==> config.mk <==
export PLATFORM = asap7
export DESIGN_NAME = fwd_hazard_ctrl
export DESIGN_NICKNAME = d
export VERILOG_FILES = /design/src/rtl/fwd_hazard_ctrl_pkg.sv /design/src/rtl/fwd_src_sel.sv /design/src/rtl/fwd_hazard_ctrl.sv
export SDC_FILE = /design/constraint.sdc
export NUM_CORES = 1
export LEC_CHECK = 0
export BUFFER_PORTS_ARGS = -buffer_cell BUFx2_ASAP7_75t_R
export CAP_MARGIN = 20
export CELL_PAD_IN_SITES_DETAIL_PLACEMENT = 1
export CELL_PAD_IN_SITES_GLOBAL_PLACEMENT = 1
export CORE_MARGIN = 1
export CORE_UTILIZATION = 31
export CORNER = TC
export CTS_BUF_LIST = BUFx4_ASAP7_75t_R
export CTS_CLUSTER_DIAMETER = 8
export CTS_CLUSTER_SIZE = 12
export DETAILED_ROUTE_END_ITERATION = 8
export GPL_TIMING_DRIVEN = 0
export MAX_ROUTING_LAYER = M5
export PLACE_DENSITY_LB_ADDON = 0.1
export SLEW_MARGIN = 10
export SYNTH_ARGS = -nofsm -noshare
export SYNTH_HDL_FRONTEND = slang
export SYNTH_SLANG_ARGS = --single-unit
==> constraint.sdc <==
# times in ps, capacitances in fF
create_clock -name clk -period 510 [get_ports clk]
set_input_delay 76.5 -clock clk [delete_from_list [all_inputs] [get_ports clk]]
set_output_delay 76.5 -clock clk [all_outputs]
set_load 0.5 [all_outputs]
==> src/rtl/fwd_hazard_ctrl_pkg.sv <==
// Shared encodings for the forwarding/hazard unit: forward-select codes and FSM states.
package fwd_hazard_ctrl_pkg;

   localparam logic [1:0] FWD_NONE  = 2'b00;
   localparam logic [1:0] FWD_EXMEM = 2'b01;
   localparam logic [1:0] FWD_MEMWB = 2'b10;

   typedef enum logic {
      ST_RUN      = 1'b0,
      ST_LU_STALL = 1'b1
   } hazard_state_e;

endpackage

==> src/rtl/fwd_src_sel.sv <==
// Forward select for one EX-stage source operand; EX/MEM result wins over MEM/WB.
// FWD_ZERO_REG_EN: register 0 is hardwired zero and never forwards.
module fwd_src_sel
   import fwd_hazard_ctrl_pkg::*;
#(
   parameter int AW = 4
) (
   input  logic [AW-1:0] src_i,
   input  logic          reg_write_en_exmem_i,
   input  logic [AW-1:0] rd_exmem_i,
   input  logic          reg_write_en_memwb_i,
   input  logic [AW-1:0] rd_memwb_i,
   output logic [1:0]    sel_o
);

   logic exmem_hit;
   logic memwb_hit;

   always_comb begin
      exmem_hit = reg_write_en_exmem_i && (rd_exmem_i == src_i);
      memwb_hit = reg_write_en_memwb_i && (rd_memwb_i == src_i);
`ifdef FWD_ZERO_REG_EN
      exmem_hit = exmem_hit && (src_i != '0);
      memwb_hit = memwb_hit && (src_i != '0);
`endif
      if (exmem_hit)      sel_o = FWD_EXMEM;
      else if (memwb_hit) sel_o = FWD_MEMWB;
      else                sel_o = FWD_NONE;
   end

endmodule

==> src/rtl/fwd_hazard_ctrl.sv <==
// Pipeline forwarding selects plus load-use stall FSM with mem_wait freeze.
// FWD_ZERO_REG_EN: register 0 is hardwired zero (no forwarding, no load-use hazard on it).
module fwd_hazard_ctrl
   import fwd_hazard_ctrl_pkg::*;
#(
   parameter int AW       = 4,
   parameter int NUM_SRC  = 2,
   parameter int LOAD_LAT = 1
) (
   input  logic                  clk,
   input  logic                  rst_n,
   input  logic [NUM_SRC*AW-1:0] src_ifid,
   input  logic [NUM_SRC-1:0]    src_used_ifid,
   input  logic [NUM_SRC*AW-1:0] src_idex,
   input  logic                  mem_read_idex,
   input  logic                  reg_write_en_idex,
   input  logic [AW-1:0]         rd_idex,
   input  logic                  reg_write_en_exmem,
   input  logic [AW-1:0]         rd_exmem,
   input  logic                  reg_write_en_memwb,
   input  logic [AW-1:0]         rd_memwb,
   input  logic                  mem_wait,
   output logic [2*NUM_SRC-1:0]  forward_sel,
   output logic                  pc_write_en,
   output logic                  ifid_write_en,
   output logic                  idex_flush,
   output logic                  pipe_hold,
   output logic                  stall_active,
   output hazard_state_e         state_dbg
);

   localparam int CNT_W = (LOAD_LAT < 2) ? 1 : $clog2(LOAD_LAT + 1);
   localparam logic [CNT_W-1:0] CNT_INIT = CNT_W'(LOAD_LAT - 1);
   localparam logic [CNT_W-1:0] CNT_LAST = CNT_W'(1);

   if (LOAD_LAT < 1) begin : g_bad_load_lat
      $error("fwd_hazard_ctrl: LOAD_LAT must be >= 1");
   end

   for (genvar i = 0; i < NUM_SRC; i++) begin : g_src
      fwd_src_sel #(.AW(AW)) u_sel (
         .src_i                (src_idex[i*AW +: AW]),
         .reg_write_en_exmem_i (reg_write_en_exmem),
         .rd_exmem_i           (rd_exmem),
         .reg_write_en_memwb_i (reg_write_en_memwb),
         .rd_memwb_i           (rd_memwb),
         .sel_o                (forward_sel[2*i +: 2])
      );
   end

   hazard_state_e    state_q;
   logic [CNT_W-1:0] cnt_q;
   logic             lu_haz;
   logic             src_hit;

   always_comb begin
      src_hit = 1'b0;
      for (int i = 0; i < NUM_SRC; i++) begin
         if (src_used_ifid[i] && (src_ifid[i*AW +: AW] == rd_idex)) src_hit = 1'b1;
      end
      lu_haz = mem_read_idex && reg_write_en_idex && src_hit;
`ifdef FWD_ZERO_REG_EN
      lu_haz = lu_haz && (rd_idex != '0);
`endif
   end

   // cnt counts the bubbles still owed after the one inserted on entry.
   always_ff @(posedge clk or negedge rst_n) begin
      if (!rst_n) begin
         state_q <= ST_RUN;
         cnt_q   <= '0;
      end else if (!mem_wait) begin
         case (state_q)
            ST_RUN: begin
               if (lu_haz && (LOAD_LAT > 1)) begin
                  state_q <= ST_LU_STALL;
                  cnt_q   <= CNT_INIT;
               end
            end
            ST_LU_STALL: begin
               cnt_q <= cnt_q - 1'b1;
               if (cnt_q == CNT_LAST) state_q <= ST_RUN;
            end
            default: state_q <= ST_RUN;
         endcase
      end
   end

   always_comb begin
      pc_write_en   = 1'b1;
      ifid_write_en = 1'b1;
      idex_flush    = 1'b0;
      pipe_hold     = 1'b0;
      stall_active  = 1'b0;
      if (mem_wait) begin
         pc_write_en   = 1'b0;
         ifid_write_en = 1'b0;
         pipe_hold     = 1'b1;
         stall_active  = 1'b1;
      end else if ((state_q == ST_LU_STALL) || lu_haz) begin
         pc_write_en   = 1'b0;
         ifid_write_en = 1'b0;
         idex_flush    = 1'b1;
         stall_active  = 1'b1;
      end
   end

   assign state_dbg = state_q;

endmodule

==> asap7_excerpts/config.mk <==
# From asap7/config.mk (excerpt)
# A value set with ?= is a default, which the design's own settings replace.
export DONT_USE_CELLS          = *x1p*_ASAP7* *xp*_ASAP7*
export DONT_USE_CELLS          += SDF* ICG*
export MIN_ROUTING_LAYER       ?= M2
export MIN_CLK_ROUTING_LAYER   ?= M4
export MAX_ROUTING_LAYER       ?= M7
==> asap7_excerpts/tech.lef <==
# From asap7/lef/asap7_tech_1x_201209.lef (excerpt)
LAYER M1
  TYPE ROUTING ;
  DIRECTION VERTICAL ;
  PITCH 0.036 ;
  WIDTH 0.018 ;
END M1
LAYER M2
  TYPE ROUTING ;
  DIRECTION HORIZONTAL ;
  WIDTH 0.018 ;
  PITCH 0.045 0.036 ;
END M2
LAYER M3
  TYPE ROUTING ;
  DIRECTION VERTICAL ;
  PITCH 0.036 ;
  WIDTH 0.018 ;
END M3
LAYER M4
  TYPE ROUTING ;
  DIRECTION HORIZONTAL ;
  PITCH 0.048 ;
  WIDTH 0.024 ;
END M4
LAYER M5
  TYPE ROUTING ;
  DIRECTION VERTICAL ;
  PITCH 0.048 ;
  WIDTH 0.024 ;
END M5
LAYER M6
  TYPE ROUTING ;
  DIRECTION HORIZONTAL ;
  PITCH 0.064 ;
  WIDTH 0.032 ;
END M6
LAYER M7
  TYPE ROUTING ;
  DIRECTION VERTICAL ;
  PITCH 0.064 ;
  WIDTH 0.032 ;
  TYPE ROUTING ;
  DIRECTION VERTICAL ;
END M7
# From asap7/lef/asap7sc7p5t_28_R_1x_220121a.lef (excerpt)
SITE asap7sc7p5t
  CLASS CORE ;
  SIZE 0.054 BY 0.270 ;
END asap7sc7p5t
==> asap7_excerpts/setRC.tcl <==
# From asap7/setRC.tcl (excerpt)
# Resistance in kohm and capacitance in fF, per um of wire. Final timing uses extracted values instead.
set_layer_rc -layer M2 -resistance 4.62311E-02 -capacitance 1.84542E-01
set_layer_rc -layer M3 -resistance 3.63251E-02 -capacitance 1.53955E-01
set_layer_rc -layer M4 -resistance 2.03083E-02 -capacitance 1.89434E-01
set_layer_rc -layer M5 -resistance 1.93005E-02 -capacitance 1.71593E-01
set_layer_rc -layer M6 -resistance 1.18619E-02 -capacitance 1.76146E-01
set_layer_rc -layer M7 -resistance 1.25311E-02 -capacitance 1.47030E-01
set_wire_rc -signal -resistance 3.23151E-02 -capacitance 1.73323E-01
set_wire_rc -clock -resistance 5.13971E-02 -capacitance 1.44549E-01
==> asap7_excerpts/cells.lib <==
/* An excerpt, not the whole library; the values are those that the flow read. It holds, for a
   selection of cell families, the type with the most instances after synthesis of run 1. It also
   covers part of the worst setup path after synthesis of run 1. Delay tables are given for some
   arcs of that path, cut to the rows and columns near its slews and loads. Where several tables fit
   an arc's edges, the slowest sets its delay; tables that set no delay on this path are left out.
   All files have the units and conditions of the first. Other cells, attributes and tables are
   omitted. */
/* asap7/lib/NLDM/asap7sc7p5t_INVBUF_RVT_TT_nldm_220122.lib.gz */
library (asap7sc7p5t_INVBUF_RVT_TT_nldm_211120) {
  delay_model : table_lookup;
  capacitive_load_unit (1,ff);
  leakage_power_unit : "1pW";
  time_unit : "1ps";
  voltage_unit : "1V";
  nom_temperature : 25;
  nom_voltage : 0.7;
  operating_conditions (PVT_0P7V_25C) {
    process : 1;
    temperature : 25;
    voltage : 0.7;
  }
  lu_table_template (delay_template_7x7_x1) {
    variable_1 : input_net_transition;
    variable_2 : total_output_net_capacitance;
  }
  cell (BUFx2_ASAP7_75t_R) {
    area : 0.0729;
    leakage_power () {
      value : 136.426;
    }
    pin (Y) {
      direction : output;
      function : "A";
      max_capacitance : 92.16;
      timing () {
        related_pin : "A";
        timing_sense : positive_unate;
        timing_type : combinational;
        cell_fall (delay_template_7x7_x1) {
          index_1 ("5, 10, 20, 40");
          index_2 ("1.44, 2.88");
          values ( \
            "18.469, 21.5177", \
            "20.1543, 23.2247", \
            "23.8343, 26.8191", \
            "30.2713, 33.4216" \
          );
        }
      }
    }
    pin (A) {
      direction : input;
      capacitance : 0.534279;
    }
  }
  cell (INVx1_ASAP7_75t_R) {
    area : 0.04374;
    leakage_power () {
      value : 51.1588;
    }
    pin (Y) {
      direction : output;
      function : "!A";
      max_capacitance : 46.08;
    }
    pin (A) {
      direction : input;
      capacitance : 0.619928;
    }
  }
}
/* asap7/lib/NLDM/asap7sc7p5t_OA_RVT_TT_nldm_211120.lib.gz */
library (asap7sc7p5t_OA_RVT_TT_nldm_211120) {
  lu_table_template (delay_template_7x7_x1) {
    variable_1 : input_net_transition;
    variable_2 : total_output_net_capacitance;
  }
  cell (OAI21x1_ASAP7_75t_R) {
    area : 0.11664;
    pin (Y) {
      direction : output;
      function : "(!A1 * !A2) + (!B)";
      max_capacitance : 46.08;
      timing () {
        related_pin : "A1";
        timing_sense : negative_unate;
        timing_type : combinational;
        cell_fall (delay_template_7x7_x1) {
          index_1 ("10, 20, 40");
          index_2 ("0.72, 1.44, 2.88");
          values ( \
            "8.78214, 10.9496, 15.1471", \
            "10.4612, 12.9974, 17.48", \
            "12.9795, 16.0822, 21.3603" \
          );
        }
      }
    }
    pin (A1) {
      direction : input;
      capacitance : 1.1124;
    }
    pin (A2) {
      direction : input;
      capacitance : 0.952497;
    }
    pin (B) {
      direction : input;
      capacitance : 1.25069;
    }
  }
}
/* asap7/lib/NLDM/asap7sc7p5t_SEQ_RVT_TT_nldm_220123.lib */
library (asap7sc7p5t_SEQ_RVT_TT_nldm_220123) {
  cell (DFFASRHQNx1_ASAP7_75t_R) {
    area : 0.37908;
    leakage_power () {
      value : 288.555;
    }
    pin (QN) {
      direction : output;
      function : "IQN";
      max_capacitance : 46.08;
    }
    pin (CLK) {
      direction : input;
      capacitance : 0.462899;
    }
    pin (D) {
      direction : input;
      capacitance : 0.561679;
    }
    pin (RESETN) {
      direction : input;
      capacitance : 0.73979;
    }
    pin (SETN) {
      direction : input;
      capacitance : 1.07945;
    }
    ff (IQN,IQNN) {
      clear : "!SETN";
      clocked_on : "CLK";
      next_state : "!D";
      preset : "!RESETN";
    }
  }
}
/* asap7/lib/NLDM/asap7sc7p5t_SIMPLE_RVT_TT_nldm_211120.lib.gz */
library (asap7sc7p5t_SIMPLE_RVT_TT_nldm_211120) {
  lu_table_template (delay_template_7x7_x1) {
    variable_1 : input_net_transition;
    variable_2 : total_output_net_capacitance;
  }
  cell (AND3x1_ASAP7_75t_R) {
    area : 0.08748;
    pin (Y) {
      direction : output;
      function : "(A * B * C)";
      max_capacitance : 46.08;
      timing () {
        related_pin : "C";
        timing_sense : positive_unate;
        timing_type : combinational;
        cell_fall (delay_template_7x7_x1) {
          index_1 ("20, 40");
          index_2 ("0.72, 1.44, 2.88");
          values ( \
            "20.4921, 23.1757, 28.1149", \
            "25.9776, 28.7748, 33.8401" \
          );
        }
      }
    }
    pin (A) {
      direction : input;
      capacitance : 0.589755;
    }
    pin (B) {
      direction : input;
      capacitance : 0.553015;
    }
    pin (C) {
      direction : input;
      capacitance : 0.55229;
    }
  }
  cell (AND5x1_ASAP7_75t_R) {
    area : 0.11664;
    pin (Y) {
      direction : output;
      function : "(A * B * C * D * E)";
      max_capacitance : 368.64;
      timing () {
        related_pin : "E";
        timing_sense : positive_unate;
        timing_type : combinational;
        cell_rise (delay_template_7x7_x1) {
          index_1 ("5, 10, 20");
          index_2 ("5.76, 11.52, 23.04");
          values ( \
            "60.6385, 84.1885, 129.857", \
            "61.6169, 85.1596, 130.832", \
            "63.2084, 86.7433, 132.407" \
          );
        }
      }
    }
    pin (A) {
      direction : input;
      capacitance : 0.515454;
    }
    pin (B) {
      direction : input;
      capacitance : 0.467662;
    }
    pin (C) {
      direction : input;
      capacitance : 0.466734;
    }
    pin (D) {
      direction : input;
      capacitance : 0.468173;
    }
    pin (E) {
      direction : input;
      capacitance : 0.505024;
    }
  }
  cell (NOR2x1_ASAP7_75t_R) {
    area : 0.08748;
    leakage_power () {
      value : 82.0628;
    }
    pin (Y) {
      direction : output;
      function : "(!A * !B)";
      max_capacitance : 46.08;
    }
    pin (A) {
      direction : input;
      capacitance : 1.00136;
    }
    pin (B) {
      direction : input;
      capacitance : 1.01718;
    }
  }
  cell (XNOR2x2_ASAP7_75t_R) {
    area : 0.16038;
    leakage_power () {
      value : 236.537;
    }
    pin (Y) {
      direction : output;
      function : "(A * B) + (!A * !B)";
      max_capacitance : 92.16;
      timing () {
        related_pin : "A";
        timing_sense : negative_unate;
        timing_type : combinational;
        when : "!B";
        cell_rise (delay_template_7x7_x1) {
          index_1 ("5, 10");
          index_2 ("1.44, 2.88, 5.76");
          values ( \
            "28.9337, 32.2517, 38.2546", \
            "30.276, 33.5852, 39.6059" \
          );
        }
      }
    }
    pin (A) {
      direction : input;
      capacitance : 0.972655;
    }
    pin (B) {
      direction : input;
      capacitance : 0.940348;
    }
  }
}
# Use of the excerpt's cells after synthesis of run 1
# synth_cells_by_type
lib_cell,count,total_area_um2
XNOR2x2,17,2.726
BUFx2,4,0.292
NOR2x1,3,0.262
INVx1,3,0.131
DFFASRHQNx1,2,0.758
AND5x1,2,0.233
OAI21x1,1,0.117
AND3x1,1,0.087
other types (8),17,2.610
all cells,50,7.217

# Slew, load and delay along the worst setup path after synthesis of run 1
# Ideal clock, no wire load.
# synth_launch
kind,input to output
port_arrival_ps,76.5
# synth_path_arcs
lib_cell,pins,edges,input_slew_ps,fanout,load_fF,cell_delay_ps
XNOR2x2,A -> Y,fall -> rise,0.0,1,0.51,25.4
AND5x1,E -> Y,rise -> rise,8.6,1,1.11,42.4
OAI21x1,A1 -> Y,rise -> fall,20.0,3,2.65,16.8
AND3x1,C -> Y,fall -> fall,22.6,2,1.03,22.4
BUFx2,A -> Y,fall -> fall,11.3,1,0.50,18.6
# synth_path_end
t_arrival_ps,202.1
required_ps,433.5
path_slack_ps,231.4

==> results of run 1 <==
==> area by class of cell <==
class	instances	share of cell area, %
Multi-Input combinational cell	40	50.3
Timing Repair Buffer	46	28.2
Tap cell	34	8.32
Sequential cell	2	6.36
Clock buffer	3	2.57
Buffer	4	2.45
Inverter	3	1.10
Tie cell	2	0.734
==> synth_stat cells (all sizes together) <==
library cell,n
AND2,1
AND3,1
AND5,4
AOI21,1
BUF,4
DFFASRHQN,2
INV,3
NAND3,1
NOR2,3
OA21,1
OAI21,1
OR5,2
TIEHI,1
XNOR2,17
XOR2,8
==> cell usage in the layout, fill, tap and decap left out <==
| cell type | instances |
|---|---|
| BUFx2 | 50 |
| XNOR2x2 | 17 |
| XOR2x2 | 8 |
| INVx1 | 3 |
| NOR2x1 | 3 |
| BUFx4 | 3 |
| AND5x2 | 2 |
| OR5x1 | 2 |
| AND5x1 | 2 |
| DFFASRHQNx1 | 2 |
| TIEHIx1 | 2 |
| AND2x2 | 1 |
| OAI21x1 | 1 |
| AND3x1 | 1 |
| NAND3x1 | 1 |
| AOI21x1 | 1 |
| OA21x2 | 1 |
==> layer usage <==
layer / wire length, microns / vias up / GRT usage (%)
M1: - / 264 / -
M2: 49 / 299 / 7.90
M3: 86 / 51 / 11.0
M4: 16 / 43 / 2.00
M5: 39 / 0 / 5.95
M6: 0 / 0 / -
M7: 0 / - / -
==> cell families (layout without fill, tap and decap cells) <==
kind of cell | after synthesis | in the layout | share of synthesized area (%)
compound gates | 3 | 3 | 4.65
xor+xnor | 25 | 25 | 55.6
buf+inv | 7 | 56 | 5.86
flops | 2 | 2 | 10.5
other cells | 1 | 2 | 0.606
simple gates | 12 | 12 | 22.8
==> path summary, 6_finish.rpt <==
check / from / endpoint / slack [ps]
setup / recovery: rd_idex[3] / pc_write_en / 188
hold / removal: rst_n / state_dbg / 23
setup reg to reg: state_dbg / cnt_q / 365
hold reg to reg: cnt_q / state_dbg / 75
max in group asynchronous: rst_n / cnt_q / 475
min in group clk: mem_wait / state_dbg / 66
==> flip-flops by register name, indices dropped and copies added, names as in the netlist <==
register,flops
state_dbg,1
cnt_q,1
==> power groups by stage <==
| stage | Sequential (uW) | Combinational [uW] | Clock [uW] |
|---|---|---|---|
| after floorplan | 3.33 | 10.4 | 0 |
| after global placement | 3.35 | 18.3 | 0 |
| after detailed placement | 3.35 | 18.4 | 0 |
| after CTS | 3.30 | 18.5 | 13.0 |
| after global routing | 3.31 | 19.1 | 13.3 |
| final | 3.30 | 18.3 | 12.9 |
==> worst reg2reg max path: stages (launching register included) <==
cell and delay, ps:
DFFASRHQNx1 77, NOR2x1 20, XNOR2x2 31
==> through the flow <==
stage / utilization (%) / std cells / hold slack, ps / cell area [sq um]
finish: 54.6 / 134 / 23.0 / 11.9
global route: 54.6 / 134 / 22.7 / 11.9
CTS: 54.6 / 134 / 23.1 / 11.9
detailed placement: 53.2 / 131 / 69.0 / 11.6
global placement: 53.2 / 131 / 68.9 / 11.6
floorplan: - / 51 / 55.3 / 7.26
==> out/results.txt, run 1 <==
Outcome -> complete, no violations
Clk network pwr share -> 37.3%
Post-CTS Resized -> 0
Row cnt -> 17
Port Buffers -> 46
Syn avg cell area -> 0.144 sq um
Slew headroom -> 81.1%
Sequential area share after synthesis -> 10.5%
Synth unique cells -> 16
Setup TNS -> 0 ps
Peak VDD IR -> 1.42 mV
Global Route Usage Sum -> 7.07%
Die Wd -> 6.83 microns
Pwr Density -> 2890 mW/mm^2
Top post-synthesis cells by area -> XNOR2x2 38%, XOR2x2 18%, DFFASRHQNx1 11%, AND5x2 8.1%, BUFx2 4.0%
Fin crit period -> 322 ps
Setup CP Type -> input port to output pin
Worst path max stage delay -> 42 ps
Total power -> 34.4 uW
Clk root buf -> BUFx4
Final setup fails -> 0
Area of the multi-input gates -> 5.99 sq um
Number of global-route vias before repair -> 786
Final Wtd Congestion -> 0.504
Final cycle utilization of the critical path -> 63.2%
Clk sinks -> 2
Slew @ Worst Pin -> 60.6 ps
Clock transition at the registers of the reported paths -> 9 ps
Cell Int Power -> 26.0 uW
Worst-path cell chain -> BUFx2 -> XNOR2x2 -> AND5x1 -> OAI21x1 -> AND3x1 -> BUFx2 -> BUFx2
Final worst setup slack -> 188 ps
Final Routed Wirelength -> 192 microns
Critical path capture point type -> output pin
Ant diodes -> 0
Switching Fraction -> 24.6%
Mapped cell area -> 7.22 sq um
Register area -> 0.758 sq um
Final Hold Violating Endpoints -> 0
Crit path DAT -> 246 ps
FF-to-FF path depth -> 2
Residual DRC -> 0
Comb pwr share -> 53.1%
Cell repeated most along the worst path -> BUFx2
Hold-fix buffers at CTS -> 0
Layout Area Growth over Synthesis -> 65.1%
Number of nets in the layout -> 139
Clock skew -> 0.698 ps
Switch Pwr -> 8.47 uW
Synth top area share -> 37.8%
Pin count of the biggest net entering global routing -> 6
Slowest cell on crit path -> AND5x1
Clk Latency, worst-skew pair -> 43 ps
Biggest area consumer among synthesized cells -> XNOR2x2
WP buf/inv -> 3
# H-tree levels -> 1
RSZ-0062 raised after global routing -> false
Share of layout cells above drive strength 1 -> 82.0%
Ys Warns -> 1
Fmax -> 3100 MHz
WL/cell -> 1.43 microns
ANT nets after route -> 0
CTS buffer count -> 3
Initial Util -> 33.1%
Vias -> 657
Leak Pwr -> 0.00907 uW
Req. time, crit path -> 434 ps
# IOs -> 47
Reg power frac -> 9.6%
Gr ovfl total -> 0
DR iter-0 viols -> 0
Crit Path Max Fanout -> 3
Worst Hold Class -> input port to asynchronous set/reset pin
Die extent in y -> 6.83 microns
Detail-routed via count per cell -> 4.90
Die area -> 46.6 sq um
Max-Cap Viols -> 0
Post-Synthesis Cells -> 50
Yosys reg bits -> 2
Hpwl dp -> 184 microns
CP Depth -> 7
Placement Setup Slack -> 187 ps
Fillers -> 178
Startpoint Class -> input port
Critical path's top delay family -> simple AND/OR/NAND/NOR gates
First-pass detailed-route iteration total -> 1
Slew Limit Fails -> 0
Maximum buffer depth of the clock tree -> 2
Core Region -> 21.8 sq um
First-pass GRT wire length -> 305 microns
TritonCTS clock tree -> built
Post-CTS setup buffers -> 0
Power figures use the tool's default switching activity.
==> inputs of run 2 (changes only) <==
--- a/config.mk
+++ b/config.mk
@@ -10,7 +10,7 @@
 export CELL_PAD_IN_SITES_DETAIL_PLACEMENT = 1
 export CELL_PAD_IN_SITES_GLOBAL_PLACEMENT = 1
 export CORE_MARGIN = 1
-export CORE_UTILIZATION = 31
+export CORE_UTILIZATION = 29
 export CORNER = TC
 export CTS_BUF_LIST = BUFx4_ASAP7_75t_R
 export CTS_CLUSTER_DIAMETER = 8
==> constraint.sdc (replaced) <==
# times in ps, capacitances in fF
create_clock -name clk -period 310 [get_ports clk]
set_input_delay 46.5 -clock clk [delete_from_list [all_inputs] [get_ports clk]]
set_output_delay 46.5 -clock clk [all_outputs]
set_load 0.5 [all_outputs]
==> run 2 against run 1 <==
Clock power is 64% higher. Routed wire length is 0.52% higher. Core utilization is 4.2 points lower. Total power is 65% higher. Setup slack worse by 140 ps. Hold slack worse by 14 ps. Register-to-register slack worse by 200 ps. Flip-flop and latch count stayed put. Global-route usage is 0.32 points lower. Largest power group unchanged.
==> out/results.txt, run 2 (synthesis gave the netlist of run 1 again) <==
# H-tree levels -> 1 (unchanged)
Share of layout cells above drive strength 1 -> 82.2% (was 82.0%)
Worst Hold Class -> input port to asynchronous set/reset pin (unchanged)
Final cycle utilization of the critical path -> 84.3%
# IOs -> 47 (unchanged)
Peak VDD IR -> 1.83 mV (was 1.42 mV)
Die Wd -> 6.99 microns (was 6.83 microns)
Row cnt -> 18 (was 17)
WP buf/inv -> 3 (unchanged)
Cell Int Power -> 42.9 uW (was 26.0 uW)
Slowest cell on crit path -> AND5x1 (unchanged)
Startpoint Class -> input port (unchanged)
Max-Cap Viols -> 0 (unchanged)
Setup TNS -> 0 ps (unchanged)
Placement Setup Slack -> 47.3 ps (was 187 ps)
Fin crit period -> 261 ps
R2r setup slk -> 166 ps (was 365 ps)
Clock transition at the registers of the reported paths -> 9 ps (about the same)
Final Hold Violating Endpoints -> 0 (unchanged)
Vias -> 647 (was 657)
Core Region -> 23.9 sq um (was 21.8 sq um)
ANT nets after route -> 0 (unchanged)
Clk root buf -> BUFx4 (unchanged)
Number of global-route vias before repair -> 757 (was 786)
Cell repeated most along the worst path -> BUFx2 (unchanged)
Critical path's top delay family -> simple AND/OR/NAND/NOR gates (unchanged)
Clock skew -> 0.713 ps (was 0.698 ps)
Layout Area Growth over Synthesis -> 66.9% (was 65.1%)
Initial Util -> 30.2% (was 33.1%)
Fmax -> 3830 MHz
TritonCTS clock tree -> built (unchanged)
Leak Pwr -> 0.00914 uW (was 0.00907 uW)
Maximum buffer depth of the clock tree -> 2 (unchanged)
Clk sinks -> 2 (unchanged)
Final setup fails -> 0 (unchanged)
First-pass detailed-route iteration total -> 2 (was 1)
Hpwl dp -> 188 microns (was 184 microns)
Outcome -> complete, no violations (unchanged)
Post-CTS Resized -> 0 (unchanged)
WL/cell -> 1.41 microns (was 1.43 microns)
Switching Fraction -> 24.7% (was 24.6%)
Slew @ Worst Pin -> 59.1 ps (was 60.6 ps)
Switch Pwr -> 14.1 uW (was 8.47 uW)
Gr ovfl total -> 0 (unchanged)
Crit Path Max Fanout -> 3 (unchanged)
Pwr Density -> 4730 mW/mm^2 (was 2890 mW/mm^2)
Clk network pwr share -> 37.2% (was 37.3%)
First-pass GRT wire length -> 322 microns (was 305 microns)
Critical path capture point type -> output pin (unchanged)
Die extent in y -> 6.99 microns (was 6.83 microns)
CTS buffer count -> 3 (unchanged)
Setup CP Type -> input port to output pin (unchanged)
Most common cell after layout, fill and taps aside -> BUFx2 (unchanged)
Final Routed Wirelength -> 193 microns (was 192 microns)
Number of nets in the layout -> 140 (was 139)
Detail-routed via count per cell -> 4.72 (was 4.90)
Global Route Usage Sum -> 6.75% (was 7.07%)
Req. time, crit path -> 264 ps (was 434 ps)
Final worst setup slack -> 48.8 ps (was 188 ps)
Clk Latency, worst-skew pair -> 43 ps (about the same)
Final Wtd Congestion -> 0.493 (was 0.504)
Ant diodes -> 0 (unchanged)
Residual DRC -> 0 (unchanged)
Die area -> 48.8 sq um (was 46.6 sq um)
DR iter-0 viols -> 2 (was 0)
Comb pwr share -> 53.2% (was 53.1%)
Reg power frac -> 9.5% (was 9.6%)
RSZ-0062 raised after global routing -> false (unchanged)
Port Buffers -> 46 (unchanged)
Worst path max stage delay -> 43 ps (was 42 ps)
Slew headroom -> 81.5% (was 81.1%)
Slew Limit Fails -> 0 (unchanged)
Worst-path cell chain -> BUFx2 -> XNOR2x2 -> AND5x1 -> OAI21x1 -> AND3x1 -> BUFx2 -> BUFx2 (unchanged)
Crit path DAT -> 215 ps (was 246 ps)
Pin count of the biggest net entering global routing -> 6 (unchanged)
Most frequent cells in the layout -> 51 x BUFx2, 17 x XNOR2x2, 8 x XOR2x2 (was 50 x BUFx2, 17 x XNOR2x2, 8 x XOR2x2)
==> run 2: final timing paths <==
kind | cells after the start | end | startpoint
min in group clk | 2 | state_dbg | mem_wait
hold / removal | 2 | state_dbg | rst_n
setup reg to reg | 2 | cnt_q | state_dbg
setup / recovery | 7 | pc_write_en | rd_idex[3]
hold reg to reg | 1 | state_dbg | cnt_q
max in group asynchronous | 2 | cnt_q | rst_n
==> run 2: area by class of cell <==
cell class / count / area (sq um)
inverters: 3 / 0.131
multi-input cells: 40 / 5.99
flip-flops and latches: 2 / 0.758
plain buffers: 4 / 0.292
fillers: 195 / 11.8
repair buffers: 47 / 3.43
tie cells: 2 / 0.0875
well taps: 36 / 1.05
clock buffers: 3 / 0.306
==> run 2: what timing repair did <==
| action | 4_1_cts | 5_1_grt |
|---|---|---|
| setup buffers | 0 | 0 |
| hold buffers | 1 | 0 |
| hold endpoints to repair | 2 | 0 |
==> run 2: metrics by stage <==
step	cell area (sq um)	hold WS [ps]	std cells	util, %	power (uW)
after CTS	12.0	8.68	137	50.4	57.6
after detailed placement	11.7	39.1	133	48.8	35.9
after floorplan	7.26	25.3	51	-	22.6
final	12.0	9.27	137	50.4	56.9
after global placement	11.7	38.9	133	48.8	35.5
after global routing	12.0	9.29	137	50.4	59.2
==> run 2: metal layers <==
metal	routed length [microns]	part of all wire, %	global-route usage [%]	vias up
M1	-	-	-	265
M2	53	27	8.07	290
M3	90	47	10.1	51
M4	11	5.7	1.35	41
M5	39	20	6.29	0
M6	0	0	-	0
M7	0	0	-	-
==> run 2: power groups by stage <==
stage	Combinational (uW)	Clock [uW]	Sequential, uW
6_report	30.3	21.2	5.43
5_1_grt	31.7	22.0	5.46
4_1_cts	30.6	21.5	5.44
3_5_place_dp	30.3	0	5.51
3_3_place_gp	30.0	0	5.51
2_1_floorplan	17.1	0	5.48
==> inputs of run 3 (changes only) <==
--- a/config.mk
+++ b/config.mk
@@ -5,6 +5,7 @@
 export SDC_FILE = /design/constraint.sdc
 export NUM_CORES = 1
 export LEC_CHECK = 0
+export ABC_AREA = 1
 export BUFFER_PORTS_ARGS = -buffer_cell BUFx2_ASAP7_75t_R
 export CAP_MARGIN = 20
 export CELL_PAD_IN_SITES_DETAIL_PLACEMENT = 1
==> constraint.sdc (replaced) <==
# times in ps, capacitances in fF
create_clock -name clk -period 210 [get_ports clk]
set_input_delay 31.5 -clock clk [delete_from_list [all_inputs] [get_ports clk]]
set_output_delay 31.5 -clock clk [all_outputs]
set_load 0.5 [all_outputs]
==> run 3 against run 2 <==
Core utilization decreased by 2.7 points. Final area rose by 20%. Flip-flop and latch count did not move. Synthesized area is 29% higher. Combinational power rose by 81%. Global-route usage decreased by 0.60 points. Hold slack got worse by 0.16 ps. Critical path depth is the same.
==> out/results.txt, run 3 <==
Detail-routed via count per cell -> 4.72 (about the same)
Synth top area share -> 20.6% (was 37.8%)
Placed Cells incl. Taps -> 160 (was 133)
WL/cell -> 1.31 microns (was 1.41 microns)
CTS buffer count -> 3 (unchanged)
FF-to-FF path depth -> 4 (was 2)
Comb pwr share -> 59.6% (was 53.2%)
Async S/R FF share, synth -> 100% (unchanged)
Slew headroom -> 89.6% (was 81.5%)
Most frequent cells in the layout -> 47 x BUFx2, 12 x XOR2x2, 10 x XNOR2x2 (was 51 x BUFx2, 17 x XNOR2x2, 8 x XOR2x2)
Share of layout cells above drive strength 1 -> 68.8% (was 82.2%)
First-pass GRT wire length -> 358 microns (was 322 microns)
WL M3 -> 99 microns (was 90 microns)
Die area -> 58.9 sq um (was 48.8 sq um)
Clock skew -> 0.425 ps (was 0.713 ps)
Residual DRC -> 0 (unchanged)
Reg power frac -> 6.6% (was 9.5%)
RSZ-0062 raised after global routing -> true (was false)
Critical path capture point type -> output pin (unchanged)
Sequential area share after synthesis -> 8.12% (was 10.5%)
Hpwl dp -> 209 microns (was 188 microns)
Clock transition at the registers of the reported paths -> 9 ps (about the same)
Ys Warns -> 1 (unchanged)
Final std cells w/o fill -> 165 (was 137)
Final Routed Wirelength -> 216 microns (was 193 microns)
Number of global-route vias before repair -> 914 (was 757)
Slew @ Worst Pin -> 33.3 ps (was 59.1 ps)
Cell Int Power -> 64.2 uW (was 42.9 uW)
Peak VDD IR -> 1.46 mV (was 1.83 mV)
Fillers -> 231 (was 195)
Final cycle utilization of the critical path -> 97.1%
Crit Path Max Fanout -> 3 (unchanged)
Final setup fails -> 0 (unchanged)
Worst path max stage delay -> 36 ps (was 43 ps)
Die Wd -> 7.67 microns (was 6.99 microns)
Fmax -> 4910 MHz
Mapped cell area -> 9.33 sq um (was 7.22 sq um)
Core Region -> 30.3 sq um (was 23.9 sq um)
Clk Latency, worst-skew pair -> 43 ps (about the same)
R2r setup slk -> 49 ps (was 166 ps)
Clk root buf -> BUFx4 (unchanged)
Setup CP Type -> input port to output pin (unchanged)
# H-tree levels -> 1 (unchanged)
# IOs -> 47 (unchanged)
Syn avg cell area -> 0.128 sq um (was 0.144 sq um)
M2 WL -> 79 microns (was 53 microns)
Worst setup path end -> idex_flush (was pc_write_en)
Worst Hold Class -> input port to asynchronous set/reset pin (unchanged)
Fin crit period -> 204 ps
ANT nets after route -> 0 (unchanged)
Final Hold Slack -> 9.12 ps (was 9.27 ps)
Post-Route Utilization -> 47.7% (was 50.4%)
Req. time, crit path -> 179 ps (was 264 ps)
Total power -> 91.8 uW (was 56.9 uW)
Clk network pwr share -> 33.8% (was 37.2%)
TritonCTS clock tree -> built (unchanged)
DR iter-0 viols -> 1 (was 2)
Yosys reg bits -> 2 (unchanged)
Layout Area Growth over Synthesis -> 55.2% (was 66.9%)
Outcome -> complete, no violations (unchanged)
Switching Fraction -> 30.1% (was 24.7%)
M4 WL -> 14 microns (was 11 microns)
First-pass detailed-route iteration total -> 2 (unchanged)
Leak Pwr -> 0.0112 uW (was 0.00914 uW)
Final Hold Violating Endpoints -> 0 (unchanged)
Number of nets in the layout -> 164 (was 140)
Top post-synthesis cells by area -> XOR2x2 21%, XNOR2x2 17%, DFFASRHQNx1 8.1%, AND5x2 6.3%, NOR2x1 5.6% (was XNOR2x2 38%, XOR2x2 18%, DFFASRHQNx1 11%, AND5x2 8.1%, BUFx2 4.0%)
Ant diodes -> 0 (unchanged)
CP Launch Point -> rd_idex[3] (unchanged)
Pwr Density -> 6340 mW/mm^2 (was 4730 mW/mm^2)
Startpoint Class -> input port (unchanged)
Most common cell after layout, fill and taps aside -> BUFx2 (unchanged)
Slowest cell on crit path -> XNOR2x2 (was AND5x1)
Vias -> 778 (was 647)
Global Route Usage Sum -> 6.15% (was 6.75%)
Most frequent cell after synthesis -> XOR2x2 (was XNOR2x2)
Biggest area consumer among synthesized cells -> XOR2x2 (was XNOR2x2)
Crit path DAT -> 172 ps (was 215 ps)
Pin count of the biggest net entering global routing -> 7 (was 6)
R2r startpoint -> state_dbg (unchanged)
Die extent in y -> 7.67 microns (was 6.99 microns)
Clk sinks -> 2 (unchanged)
Port Buffers -> 46 (unchanged)
Switch Pwr -> 27.6 uW (was 14.1 uW)
Primary FF master, synth -> DFFASRHQNx1 (unchanged)
Gr ovfl total -> 0 (unchanged)
Worst-path cell chain -> BUFx3 -> XNOR2x2 -> NAND2x1 -> NOR3x1 -> OAI21x1 -> AOI21x1 -> BUFx3 (was BUFx2 -> XNOR2x2 -> AND5x1 -> OAI21x1 -> AND3x1 -> BUFx2 -> BUFx2)
Max-Cap Viols -> 0 (unchanged)
Synth unique cells -> 20 (was 16)
Setup TNS -> 0 ps (unchanged)
Commonest cells post-synth -> 12 x XOR2x2, 10 x XNOR2x2, 9 x INVx1 (was 17 x XNOR2x2, 8 x XOR2x2, 4 x BUFx2)
Capturing point of the worst reg2reg path -> cnt_q (unchanged)
Final Wtd Congestion -> 0.532 (was 0.493)
Row cnt -> 20 (was 18)
Post-Synthesis Cells -> 73 (was 50)
Initial Util -> 30.8% (was 30.2%)
Maximum buffer depth of the clock tree -> 2 (unchanged)
Slew Limit Fails -> 0 (unchanged)
Cell repeated most along the worst path -> BUFx3 (was BUFx2)
-- run 3: cell count changes after synthesis, sizes merged, moves of 3 or more --
cell,delta
NAND2,+5
XNOR2,-5
XOR2,+4
NOR2,+3
NOR3,+3
INV,+7
-- run 3: layer usage --
| layer | share of wire [%] | track usage, % |
|---|---|---|
| M6 | 0 | - |
| M3 | 46 | 9.75 |
| M4 | 6.5 | 1.27 |
| M7 | 0 | - |
| M5 | 10 | 3.25 |
| M2 | 37 | 8.81 |
-- run 3: kinds of logic after synthesis --
kind of cell | after synthesis | share of synthesized area (%)
buf+inv | 14 | 7.97
simple gates | 23 | 31.1
other cells | 1 | 0.469
flops | 2 | 8.12
compound gates | 9 | 10.8
xor+xnor | 24 | 41.6
-- run 3: cell type report --
type / count / area (sq um) / share of cell area (%)
multi-input cells: 56 / 7.79 / 53.8
inverters: 10 / 0.452 / 3.12
flip-flops and latches: 2 / 0.758 / 5.24
clock buffers: 3 / 0.306 / 2.11
well taps: 40 / 1.17 / 8.06
repair buffers: 49 / 3.70 / 25.6
plain buffers: 3 / 0.219 / 1.51
tie cells: 2 / 0.0875 / 0.604
-- run 3: what timing repair did --
item	in CTS	in global routing
resized for setup	2	4
pin swaps	5	8
hold endpoints to repair	2	0
endpoints found under the setup margin	2	2
setup buffers	3	0
hold buffers	2	0
-- run 3: stage by stage --
step                      cell area (sq um)  setup WS, ps
after floorplan                        9.37          38.3
after global placement                 13.9         -13.1
after detailed placement               13.9         -14.3
after CTS                              14.6         0.161
after global routing                   14.5        -0.193
final                                  14.5          6.17
-- run 3: power groups by stage --
stage | registers (uW) | clock network (uW) | logic [uW]
floorplan | 6.20 | 0 | 32.6
global placement | 6.20 | 0 | 53.7
detailed placement | 6.20 | 0 | 54.2
CTS | 6.09 | 31.2 | 56.3
global route | 6.09 | 31.5 | 57.2
finish | 6.09 | 31.0 | 54.7
-- run 3: critical path: cells and delay by family --
family,cells,cell delay (ps)
buf+inv,2,36
compound gates,2,36
xor+xnor,1,36
simple gates,2,32
-- run 3: worst min path at each step --
stage	to	slack, ps	cells past startpoint
2_1_floorplan	cnt_q	10	0
3_3_place_gp	cnt_q	24	1
3_5_place_dp	cnt_q	24	1
4_1_cts	cnt_q	9	3
5_1_grt	cnt_q	10	3
6_report	cnt_q	9	3
